<file path="src/rtl/dcache_direct.sv">
// dcache_direct - direct-mapped, write-through, no-write-allocate data cache
// that sits between the pipeline MEM stage and a multi-cycle data memory.
// Lines are one word long, and only one memory request is outstanding at a time.
//
// Ports:
//   clk, reset          system clock; asynchronous active-high reset
//   read, write         pipeline load / store requests (sampled only in IDLE)
//   address             byte address; bits [1:0] ignored
//   write_data          store data
//   read_data           load data, valid when read=1 and stall=0
//   stall               freezes the pipeline while a miss is in progress
//   mem_read/mem_write  requests to data memory
//   mem_address         address to data memory
//   mem_write_data      store data to data memory
//   mem_read_data       fill data from data memory
//   mem_stall           data memory busy
//   hit_count, miss_count, write_count
//                       saturating event counters, present only when the
//                       DCACHE_STATS_EN macro is defined
//
// state     | meaning
// ----------+---------------------------------------------------------
// IDLE      | serve hits and write-throughs; launch a read miss
// MISS_WAIT | hold mem_read until memory has stalled and then released
// FILL      | one cycle presenting the filled word to the pipeline

module dcache_direct #(
   parameter int INDEX_BITS = 4,
   localparam int TAG_BITS  = 30 - INDEX_BITS,
   localparam int LINES     = 1 << INDEX_BITS
) (
   input  logic        clk,
   input  logic        reset,
   input  logic        read,
   input  logic        write,
   input  logic [31:0] address,
   input  logic [31:0] write_data,
   output logic [31:0] read_data,
   output logic        stall,
   output logic        mem_read,
   output logic        mem_write,
   output logic [31:0] mem_address,
   output logic [31:0] mem_write_data,
   input  logic [31:0] mem_read_data,
   input  logic        mem_stall
`ifdef DCACHE_STATS_EN
   ,
   output logic [31:0] hit_count,
   output logic [31:0] miss_count,
   output logic [31:0] write_count
`endif
);

   typedef enum logic [1:0] {IDLE, MISS_WAIT, FILL} state_t;

   state_t                state_q;
   logic [LINES-1:0]      valid_q;
   logic [TAG_BITS-1:0]   tag_q  [LINES];
   logic [31:0]           data_q [LINES];
   logic [31:0]           miss_addr_q;
   logic [31:0]           fill_data_q;
   logic [31:0]           hold_q;
   logic                  seen_stall_q;

   logic [INDEX_BITS-1:0] idx;
   logic [TAG_BITS-1:0]   addr_tag;
   logic [INDEX_BITS-1:0] miss_idx;
   logic [TAG_BITS-1:0]   miss_tag;
   logic                  hit;
   logic                  in_idle;
   logic                  do_write;
   logic                  do_read;
   logic                  read_hit;
   logic                  read_miss;
   logic                  fill_now;
   logic                  unused_addr_bits;

   assign idx              = address[INDEX_BITS+1:2];
   assign addr_tag         = address[31:INDEX_BITS+2];
   assign miss_idx         = miss_addr_q[INDEX_BITS+1:2];
   assign miss_tag         = miss_addr_q[31:INDEX_BITS+2];
   assign unused_addr_bits = ^address[1:0];

   assign hit = valid_q[idx] && (tag_q[idx] == addr_tag);

   // Gating with reset keeps every request output low while reset is held,
   // even if the pipeline is still presenting a request.
   assign in_idle   = (state_q == IDLE) && !reset;
   assign do_write  = in_idle && write;
   assign do_read   = in_idle && read && !write;
   assign read_hit  = do_read && hit;
   assign read_miss = do_read && !hit;

   // Memory must have shown mem_stall at least once before a low mem_stall
   // means the data is there; the first MISS_WAIT cycle precedes any response.
   assign fill_now = (state_q == MISS_WAIT) && !mem_stall && seen_stall_q;

   always_comb begin
      stall          = read_miss || (state_q == MISS_WAIT);
      mem_read       = stall;
      mem_write      = do_write;
      mem_write_data = do_write ? write_data : '0;
      if (do_write || read_miss)
         mem_address = address;
      else if (state_q == MISS_WAIT)
         mem_address = miss_addr_q;
      else
         mem_address = '0;
      if (read_hit)
         read_data = data_q[idx];
      else if (state_q == FILL)
         read_data = fill_data_q;
      else
         read_data = hold_q;
   end

   always_ff @(posedge clk or posedge reset) begin
      if (reset) begin
         state_q      <= IDLE;
         valid_q      <= '0;
         seen_stall_q <= 1'b0;
         miss_addr_q  <= '0;
         fill_data_q  <= '0;
         hold_q       <= '0;
      end else begin
         if (read_hit || state_q == FILL)
            hold_q <= read_data;
         case (state_q)
            IDLE: begin
               if (read_miss) begin
                  miss_addr_q  <= address;
                  seen_stall_q <= 1'b0;
                  state_q      <= MISS_WAIT;
               end
            end
            MISS_WAIT: begin
               if (mem_stall) begin
                  seen_stall_q <= 1'b1;
               end else if (seen_stall_q) begin
                  fill_data_q       <= mem_read_data;
                  valid_q[miss_idx] <= 1'b1;
                  state_q           <= FILL;
               end
            end
            FILL:    state_q <= IDLE;
            default: state_q <= IDLE;
         endcase
      end
   end

   // Tag and data arrays need no reset; valid_q alone qualifies them.
   always_ff @(posedge clk) begin
      if (do_write && hit)
         data_q[idx] <= write_data;
      if (fill_now) begin
         data_q[miss_idx] <= mem_read_data;
         tag_q[miss_idx]  <= miss_tag;
      end
   end

`ifdef DCACHE_STATS_EN
   always_ff @(posedge clk or posedge reset) begin
      if (reset) begin
         hit_count   <= '0;
         miss_count  <= '0;
         write_count <= '0;
      end else begin
         if (read_hit && hit_count != 32'hFFFF_FFFF)
            hit_count <= hit_count + 32'd1;
         if (read_miss && miss_count != 32'hFFFF_FFFF)
            miss_count <= miss_count + 32'd1;
         if (do_write && write_count != 32'hFFFF_FFFF)
            write_count <= write_count + 32'd1;
      end
   end
`endif

endmodule
</file>
<file path="config.mk">
export PLATFORM = asap7
export DESIGN_NAME = dcache_direct
export DESIGN_NICKNAME = d
export VERILOG_FILES = /design/src/rtl/dcache_direct.sv
export SDC_FILE = /design/constraint.sdc
export NUM_CORES = 1
export LEC_CHECK = 0
export ABC_AREA = 0
export BUFFER_PORTS_ARGS = -buffer_cell BUFx2_ASAP7_75t_R
export CAP_MARGIN = 25
export CORE_MARGIN = 1
export CORE_UTILIZATION = 30
export CORNER = WC
export DETAILED_ROUTE_END_ITERATION = 8
export SLEW_MARGIN = 15
export SYNTH_ARGS = -nofsm -noshare
export SYNTH_HDL_FRONTEND = slang
export SYNTH_SLANG_ARGS = --single-unit
</file>
<file path="constraint.sdc">
# times in ps, capacitances in fF
create_clock -name clk -period 1090 [get_ports clk]
set_input_delay 54.5 -clock clk [delete_from_list [all_inputs] [get_ports clk]]
set_output_delay 54.5 -clock clk [all_outputs]
set_load 2 [all_outputs]
</file>
==> results of run 1 <==
[final cells by class]
| type | instances | share of cell area, % |
|---|---|---|
| flip-flops and latches | 1043 | 34.9 |
| tie cells | 115 | 0.558 |
| clock buffers | 88 | 3.27 |
| clock inverters | 16 | 0.238 |
| inverters | 686 | 3.36 |
| multi-input cells | 3824 | 50.3 |
| repair buffers | 592 | 5.47 |
| well taps | 593 | 1.92 |
[per-layer routing]
layer	up-vias	GRT usage, %	part of all wire, %
M2	34207	20.5	39
M6	0	0	0
M5	0	0.808	1.5
M3	3370	17.5	49
M4	304	1.56	9.6
M7	-	0	0
M1	21247	-	-
[stage by stage]
stage	setup slack (ps)	power, W
3_5_place_dp	69.6	0.00316
3_3_place_gp	60.0	0.00314
5_1_grt	5.02	0.00409
4_1_cts	70.9	0.00396
2_1_floorplan	298	0.00297
6_report	9.29	0.00397
[registers in the layout, summed over array words and instances, names as in the netlist]
register,cells
miss_addr_q,32
tag_q,416
seen_stall_q,1
data_q,512
hold_q,32
fill_data_q,32
valid_q,16
state_q,2
[placed cells by master (no fill, tap or decap), types with 33 or more instances in the layout]
master / instances
AND2x2_ASAP7_75t_R: 439
AND3x1_ASAP7_75t_R: 83
AO211x2_ASAP7_75t_R: 514
AO21x1_ASAP7_75t_R: 278
AOI211x1_ASAP7_75t_R: 39
AOI21x1_ASAP7_75t_R: 358
BUFx2_ASAP7_75t_R: 471
BUFx24_ASAP7_75t_R: 57
BUFx3_ASAP7_75t_R: 43
BUFx5_ASAP7_75t_R: 34
BUFx6f_ASAP7_75t_R: 34
DFFASRHQNx1_ASAP7_75t_R: 115
DFFHQNx1_ASAP7_75t_R: 928
INVx1_ASAP7_75t_R: 679
NAND2x1_ASAP7_75t_R: 586
NOR2x1_ASAP7_75t_R: 65
OA211x2_ASAP7_75t_R: 358
OA21x2_ASAP7_75t_R: 738
OAI22x1_ASAP7_75t_R: 33
OR2x2_ASAP7_75t_R: 36
OR3x1_ASAP7_75t_R: 134
TIEHIx1_ASAP7_75t_R: 115
[final timing paths]
path | depth (start not counted) | startpoint | endpoint
max | 12 | address[2] | read_data[14]
min | 4 | mem_read_data[4] | fill_data_q[4]$_DFFE_PP0P_
max reg2reg | 11 | tag_q[5][0]$_DFFE_PP_ | data_q[13][7]$_DFFE_PP_
min reg2reg | 1 | tag_q[1][6]$_DFFE_PP_ | tag_q[1][6]$_DFFE_PP_
max in group asynchronous | 6 | reset | valid_q[14]$_DFFE_PP0P_
min in group asynchronous | 5 | reset | fill_data_q[30]$_DFFE_PP0P_
[power by group through the flow]
stage | Sequential (W) | Clock, W | Combinational, W
3_3_place_gp | 0.00190 | 0 | 0.00124
6_report | 0.00186 | 0.000809 | 0.00131
5_1_grt | 0.00188 | 0.000837 | 0.00137
2_1_floorplan | 0.00186 | 0 | 0.00111
3_5_place_dp | 0.00190 | 0 | 0.00126
4_1_cts | 0.00187 | 0.000810 | 0.00128
[what timing repair did]
action	4_1_cts	5_1_grt
hold buffers	151	0
endpoints found under the hold margin	107	0
setup buffers	0	0
[critical path: cells and delay by family]
| family | cells | cell delay (ps) |
|---|---|---|
| AOI/OAI and AO/OA | 3 | 157 |
| and+or+nand+nor | 3 | 101 |
| buffers and inverters | 6 | 589 |
[kinds of logic after synthesis]
kind of cell              Yosys count  share of synthesized area (%)
AOI/OAI and AO/OA                2407                           38.3
and+or+nand+nor                  1409                           14.7
buffers and inverters            1358                           10.1
DFF                              1043                           36.8
xor gates and xnor gates            8                          0.150
other                               1                        0.00512
==> metrics.txt, run 1 <==
# TYPE chip_impl_metric gauge
chip_impl_metric{name="numPlacedInstances",unit=""} 6680
chip_impl_metric{name="power_frac_clock",unit="%"} 20.4
chip_impl_metric{name="route.m3.wl",unit="mm"} 11.1
chip_impl_metric{name="area_growth",unit="%"} 5.51
chip_impl_metric{name="synth.yosys.seq_area_share",unit="%"} 36.8
chip_impl_metric{name="clock_skew",unit="ps"} 18.4
chip_impl_metric{name="headroom_to_the_max_slew_limit",unit="%"} 14.2
chip_impl_metric{name="rows",unit=""} 197
chip_impl_metric{name="synth_warnings",unit=""} 1
chip_impl_metric{name="layout.core_utilization",unit="%"} 31.8
chip_impl_metric{name="final_design_area_no_fill",unit="um^2"} 901
chip_impl_metric{name="setup_tns",unit="ps"} 0
chip_impl_metric{name="cts_buffer_depth",unit=""} 3
chip_impl_metric{name="syn_area",unit="um^2"} 854
chip_impl_metric{name="report.final.setup_viol",unit=""} 0
chip_impl_info{name="worst_hold_path_type",value="in -> reg"} 1
chip_impl_metric{name="post_cts.resized_instances",unit=""} 0
chip_impl_info{name="criticalPathCategory",value="in -> out"} 1
chip_impl_info{name="series_of_cell_instances_along_the_critical_path",value="BUFx8 -> BUFx5 -> BUFx5 -> BUFx5 -> BUFx2 -> NAND2x1 -> OA211x2 -> OR3x1 -> AND3x1 -> AO21x1 -> AO21x1 -> BUFx2"} 1
chip_impl_metric{name="clock_latency_reported_for_the_late_side_of_the_worst_skew_pair",unit="ps"} 136
chip_impl_metric{name="grt_remaining_overflow",unit=""} 0
chip_impl_metric{name="post_route_cells_drive_above_1_share",unit="%"} 44.3
chip_impl_info{name="start_kind",value="input port"} 1
chip_impl_metric{name="detail_route.first_pass.iterations",unit=""} 4
chip_impl_metric{name="vias_per_cell",unit=""} 8.50
chip_impl_metric{name="internal_pwr_total",unit="W"} 0.00278
chip_impl_metric{name="slowest_delay",unit="ps"} 154
chip_impl_metric{name="ys_seq_elements",unit=""} 1043
chip_impl_metric{name="timing.final.crit_period",unit="ps"} 1081
chip_impl_metric{name="route.detailed.wl_per_inst",unit="um"} 3.21
chip_impl_metric{name="yosys.cell_types.count",unit=""} 40
chip_impl_metric{name="grt_start_max_net_pins",unit=""} 91
chip_impl_metric{name="vias",unit=""} 59128
chip_impl_metric{name="r2r_slack",unit="ps"} 180
chip_impl_metric{name="cp_data_arrival_time",unit="ps"} 1026
chip_impl_metric{name="syn_inst",unit=""} 6226
chip_impl_metric{name="critical_path_peak_fanout",unit=""} 63
chip_impl_metric{name="placement.io_buffers",unit=""} 199
chip_impl_metric{name="place_area",unit="um^2"} 855
chip_impl_metric{name="sink_count_of_the_clock_tree",unit=""} 1043
chip_impl_metric{name="fin_worst_hold_slack",unit="ps"} 15.3
chip_impl_metric{name="max_slew.worst_pin.slew",unit="ps"} 275
chip_impl_metric{name="synthArstFlopShare",unit="%"} 11.0
chip_impl_metric{name="worst_ir_drop_vdd",unit="uV"} 2340
chip_impl_info{name="largest_area_contributor_in_the_synthesized_netlist",value="DFFHQNx1_ASAP7_75t_R"} 1
chip_impl_metric{name="ctsHtreeMaxLevel",unit=""} 2
chip_impl_metric{name="power.switching",unit="W"} 0.00118
chip_impl_metric{name="remaining_drc_errors",unit=""} 0
chip_impl_metric{name="count_of_maximum_capacitance_violations",unit=""} 0
chip_impl_info{name="crit_slowest_cell",value="BUFx2_ASAP7_75t_R"} 1
chip_impl_info{name="post_synth_most_frequent_cells",value="DFFHQNx1_ASAP7_75t_R, OA21x2_ASAP7_75t_R, INVx1_ASAP7_75t_R, NAND2x1_ASAP7_75t_R, BUFx2_ASAP7_75t_R"} 1
chip_impl_metric{name="critPathRequiredTime",unit="ps"} 1036
chip_impl_metric{name="die_h",unit="um"} 55.3
chip_impl_metric{name="numCtsBuffers",unit=""} 57
chip_impl_info{name="leading_cell_type_by_number_of_instances_after_synthesis",value="DFFHQNx1_ASAP7_75t_R"} 1
chip_impl_metric{name="timing.final.crit_share",unit="%"} 99.1
chip_impl_metric{name="dp_hpwl",unit="mm"} 13.7
chip_impl_metric{name="finalNetCount",unit=""} 6420
chip_impl_info{name="grt_setup_unrepaired",value="false"} 1
chip_impl_metric{name="initial_utilization",unit="%"} 30.1
chip_impl_metric{name="dr_wl_m4",unit="mm"} 2.16
chip_impl_metric{name="post_synth.cell_area_avg",unit="um^2"} 0.137
chip_impl_metric{name="first_iter_violations",unit=""} 1078
chip_impl_metric{name="postRouteAntennaNets",unit=""} 0
chip_impl_metric{name="antennaDiodeCount",unit=""} 0
chip_impl_metric{name="cellPowerDensity",unit="nW/um^2"} 4410
chip_impl_metric{name="multiInputGateArea",unit="um^2"} 453
chip_impl_metric{name="n_fill_cell",unit=""} 12111
chip_impl_metric{name="layoutNonFillerInstCount",unit=""} 6957
chip_impl_metric{name="report.final.hold_viol_count",unit=""} 0
chip_impl_metric{name="max_clock_freq",unit="MHz"} 925
chip_impl_metric{name="grt_util_all_layers",unit="%"} 8.36
chip_impl_metric{name="routed_wl",unit="mm"} 22.4
chip_impl_metric{name="die_w",unit="um"} 55.3
chip_impl_metric{name="p_comb_share",unit="%"} 32.9
chip_impl_metric{name="m2_length",unit="mm"} 8.81
chip_impl_metric{name="first_global_vias",unit=""} 51989
chip_impl_metric{name="power.switching_fraction",unit="%"} 29.7
chip_impl_metric{name="report.final.slew_viol_count",unit=""} 0
chip_impl_metric{name="seq_power_share",unit="%"} 46.8
chip_impl_metric{name="gpl.final_weighted_congestion",unit=""} 0.560
chip_impl_metric{name="core_region_area",unit="um^2"} 2830
chip_impl_info{name="netlist_top_cells_area",value="DFFHQNx1_ASAP7_75t_R, AO211x2_ASAP7_75t_R, OA21x2_ASAP7_75t_R"} 1
chip_impl_info{name="postSynth.topFlopCell",value="DFFHQNx1_ASAP7_75t_R"} 1
chip_impl_info{name="tritoncts_clock_tree",value="done"} 1
chip_impl_metric{name="die_outline_area",unit="um^2"} 3060
chip_impl_metric{name="pin_count",unit=""} 200
chip_impl_metric{name="clk_pin_slew_worst_paths",unit="ps"} 23
chip_impl_metric{name="yosys.area.top_type_share",unit="%"} 31.7
chip_impl_info{name="cpMostUsedCell",value="BUFx5_ASAP7_75t_R"} 1
chip_impl_info{name="clock-root-buffer",value="BUFx16f_ASAP7_75t_R"} 1
chip_impl_metric{name="regArea",unit="um^2"} 314
chip_impl_info{name="status",value="complete, no violations"} 1
chip_impl_metric{name="total_leakage_power",unit="nW"} 10500
chip_impl_metric{name="first_pass_grt_wire_length",unit="mm"} 32.1
chip_impl_info{name="cp-end-kind",value="output pin"} 1
(Power assumes the default switching activity.)
==> run 2, diff against run 1 <==
Clock period 1090 ps to 1040 ps, I/O delays scaled along.
==> metrics.txt, run 2 (same netlist as run 1, synthesis figures left out) <==
# TYPE chip_impl_metric gauge
chip_impl_metric{name="numCtsBuffers",unit=""} 58
chip_impl_metric{name="first_pass_grt_wire_length",unit="mm"} 32.4
chip_impl_metric{name="cp_data_arrival_time",unit="ps"} 955
chip_impl_metric{name="clock_skew",unit="ps"} 21.5
chip_impl_metric{name="grt_remaining_overflow",unit=""} 0
chip_impl_metric{name="r2r_slack",unit="ps"} 125
chip_impl_metric{name="max_clock_freq",unit="MHz"} 993
chip_impl_metric{name="vias",unit=""} 59146
chip_impl_info{name="start_kind",value="input port"} 1
chip_impl_info{name="cp-end-kind",value="output pin"} 1
chip_impl_metric{name="report.final.hold_viol_count",unit=""} 0
chip_impl_metric{name="placement.io_buffers",unit=""} 199
chip_impl_metric{name="worst-r2r-cell-count",unit=""} 11
chip_impl_metric{name="gpl.final_weighted_congestion",unit=""} 0.577
chip_impl_metric{name="vias_per_cell",unit=""} 8.47
chip_impl_metric{name="min_delay_path_depth",unit=""} 6
chip_impl_metric{name="timing.final.crit_share",unit="%"} 96.8
chip_impl_info{name="r2r_start",value="tag_q[5][0]$_DFFE_PP_"} 1
chip_impl_metric{name="critical_path_peak_fanout",unit=""} 70
chip_impl_info{name="holdPathEnd",value="miss_addr_q[1]$_DFFE_PP0P_"} 1
chip_impl_metric{name="critPathRequiredTime",unit="ps"} 988
chip_impl_metric{name="area_growth",unit="%"} 5.80
chip_impl_info{name="layout_commonest_cell",value="DFFHQNx1_ASAP7_75t_R"} 1
chip_impl_info{name="criticalPathCategory",value="in -> out"} 1
chip_impl_metric{name="clk_pin_slew_worst_paths",unit="ps"} 23
chip_impl_metric{name="max_slew.worst_pin.slew",unit="ps"} 266
chip_impl_metric{name="grt_start_max_net_pins",unit=""} 98
chip_impl_metric{name="ctsHtreeMaxLevel",unit=""} 2
chip_impl_info{name="critical-path-top-delay-family",value="buffers and inverters"} 1
chip_impl_info{name="largestRegisters",value="data_q: 512 flops, tag_q: 416 flops"} 1
chip_impl_info{name="crit_slowest_cell",value="BUFx4f_ASAP7_75t_R"} 1
chip_impl_metric{name="postRouteAntennaNets",unit=""} 0
chip_impl_metric{name="detail_route.first_pass.iterations",unit=""} 4
chip_impl_metric{name="power.switching_fraction",unit="%"} 29.7
chip_impl_metric{name="largest_register_ffs",unit=""} 512
chip_impl_metric{name="sink_count_of_the_clock_tree",unit=""} 1043
chip_impl_info{name="worst_hold_path_type",value="in -> reg"} 1
chip_impl_metric{name="die_h",unit="um"} 55.3
chip_impl_metric{name="rows",unit=""} 197
chip_impl_metric{name="initial_utilization",unit="%"} 30.1
chip_impl_metric{name="report.final.setup_viol",unit=""} 0
chip_impl_metric{name="report.power.total",unit="W"} 0.00417
chip_impl_metric{name="m2_length",unit="mm"} 8.91
chip_impl_metric{name="report.final.slew_viol_count",unit=""} 0
chip_impl_metric{name="finalNetCount",unit=""} 6440
chip_impl_metric{name="headroom_to_the_max_slew_limit",unit="%"} 16.7
chip_impl_metric{name="route.detailed.wl_per_inst",unit="um"} 3.24
chip_impl_info{name="commonest_cells_after_routing_fill_and_taps_aside",value="DFFHQNx1_ASAP7_75t_R, OA21x2_ASAP7_75t_R, INVx1_ASAP7_75t_R"} 1
chip_impl_metric{name="timing.final.crit_period",unit="ps"} 1007
chip_impl_metric{name="antennaDiodeCount",unit=""} 0
chip_impl_info{name="top_register",value="data_q"} 1
chip_impl_metric{name="remaining_drc_errors",unit=""} 0
chip_impl_metric{name="pin_count",unit=""} 200
chip_impl_metric{name="post_route_cells_drive_above_1_share",unit="%"} 44.5
chip_impl_info{name="r2r_end",value="data_q[6][17]$_DFFE_PP_"} 1
chip_impl_info{name="series_of_cell_instances_along_the_critical_path",value="BUFx8 -> BUFx5 -> BUFx5 -> BUFx4f -> BUFx3 -> BUFx16f -> BUFx16f -> NAND2x1 -> OA211x2 -> OR3x1 -> AND3x1 -> AO21x1 -> AO21x1 -> BUFx2"} 1
chip_impl_metric{name="internal_pwr_total",unit="W"} 0.00292
chip_impl_metric{name="worst_ir_drop_vdd",unit="uV"} 2000
chip_impl_metric{name="route.m3.wl",unit="mm"} 11.0
chip_impl_metric{name="power.switching",unit="W"} 0.00124
chip_impl_info{name="timing.hold.worst.start",value="address[1]"} 1
chip_impl_metric{name="core_region_area",unit="um^2"} 2830
chip_impl_metric{name="power_frac_clock",unit="%"} 20.4
chip_impl_metric{name="clock_latency_reported_for_the_late_side_of_the_worst_skew_pair",unit="ps"} 142
chip_impl_info{name="tritoncts_clock_tree",value="done"} 1
chip_impl_info{name="grt_setup_unrepaired",value="false"} 1
chip_impl_metric{name="die_outline_area",unit="um^2"} 3060
chip_impl_metric{name="routed_wl",unit="mm"} 22.6
chip_impl_metric{name="die_w",unit="um"} 55.3
chip_impl_metric{name="slowest_delay",unit="ps"} 127
chip_impl_info{name="clock-root-buffer",value="BUFx16f_ASAP7_75t_R"} 1
chip_impl_metric{name="first_iter_violations",unit=""} 1070
chip_impl_metric{name="cp_num_buf_inv",unit=""} 8
chip_impl_metric{name="cellPowerDensity",unit="nW/um^2"} 4620
chip_impl_metric{name="grt_util_all_layers",unit="%"} 8.45
chip_impl_metric{name="seq_power_share",unit="%"} 46.7
chip_impl_metric{name="count_of_maximum_capacitance_violations",unit=""} 0
chip_impl_metric{name="dp_hpwl",unit="mm"} 13.9
chip_impl_metric{name="p_comb_share",unit="%"} 32.9
chip_impl_metric{name="dr_wl_m4",unit="mm"} 2.30
chip_impl_info{name="status",value="complete, no violations"} 1
chip_impl_metric{name="first_global_vias",unit=""} 51934
chip_impl_metric{name="cts.repair_timing.setup_buffer_count",unit=""} 0
chip_impl_metric{name="setup_tns",unit="ps"} 0
chip_impl_metric{name="cts_buffer_depth",unit=""} 3
chip_impl_metric{name="total_leakage_power",unit="nW"} 10500
==> run 2: changes by cell type in the layout (fill, tap and decap cells not counted), moves of 3 or more <==
cell / previous run / this run
BUFx2_ASAP7_75t_R: 471 / 486
BUFx5_ASAP7_75t_R: 34 / 42
BUFx6f_ASAP7_75t_R: 34 / 28
BUFx4f_ASAP7_75t_R: 27 / 23
BUFx10_ASAP7_75t_R: 5 / 8
BUFx3_ASAP7_75t_R: 43 / 40
BUFx8_ASAP7_75t_R: 2 / 5
==> run 2: power groups by stage <==
stage	logic, W	registers, W	clock network (W)
finish	0.00137	0.00195	0.000849
CTS	0.00135	0.00195	0.000853
floorplan	0.00117	0.00195	0
global route	0.00144	0.00197	0.000881
global placement	0.00131	0.00198	0
detailed placement	0.00132	0.00199	0
==> run 2: timing repair <==
item | 4_1_cts | 5_1_grt
gates resized for setup | 0 | 2
endpoints found under the setup margin | 0 | 1
hold endpoints to repair | 114 | 0
hold buffers | 166 | 0
==> run 2: tightest hold or removal path, delay by kind of cell <==
family | cells | cell delay [ps]
AO/OA/AOI/OAI | 1 | 14
buffers and inverters | 5 | 121
==> run 2: stage by stage <==
step,cells,setup slack [ps],hold WS [ps],cell area [um^2],util [%]
after floorplan,6340,250,56.5,859,-
after global placement,6680,51.5,75.3,855,30.2
after detailed placement,6682,45.9,75.9,855,30.2
after CTS,6956,50.4,0.0353,899,31.7
after global routing,6980,23.3,16.7,903,31.9
final,6980,33.1,23.4,903,31.9
==> run 2: worst max path at each step <==
stage | from | slack [ps] | cells after the start | to
5_1_grt | address[2] | 23 | 14 | read_data[9]
6_report | address[2] | 33 | 14 | read_data[9]
4_1_cts | address[2] | 50 | 12 | read_data[11]
3_5_place_dp | address[3] | 46 | 13 | data_q[6][13]$_DFFE_PP_
2_1_floorplan | reset | 250 | 9 | data_q[11][10]$_DFFE_PP_
3_3_place_gp | address[2] | 52 | 13 | data_q[7][16]$_DFFE_PP_
==> run 2: final cells by class <==
class                      count  area, um^2
clock buffer                  88        29.4
clock inverter                20        2.26
fill                       12150        1930
inverter                     686        30.3
multi-input combinational   3824         453
sequential                  1043         314
tap                          593        17.3
tie                          115        5.03
timing repair buffer         611        51.6
==> run 2: metal layers <==
metal	up-vias	part of all wire, %	GRT usage (%)
M5	2	1.6	0.937
M7	-	0	0
M4	339	10	1.71
M3	3506	49	17.5
M1	21290	-	-
M2	34009	39	20.8
M6	0	0	0
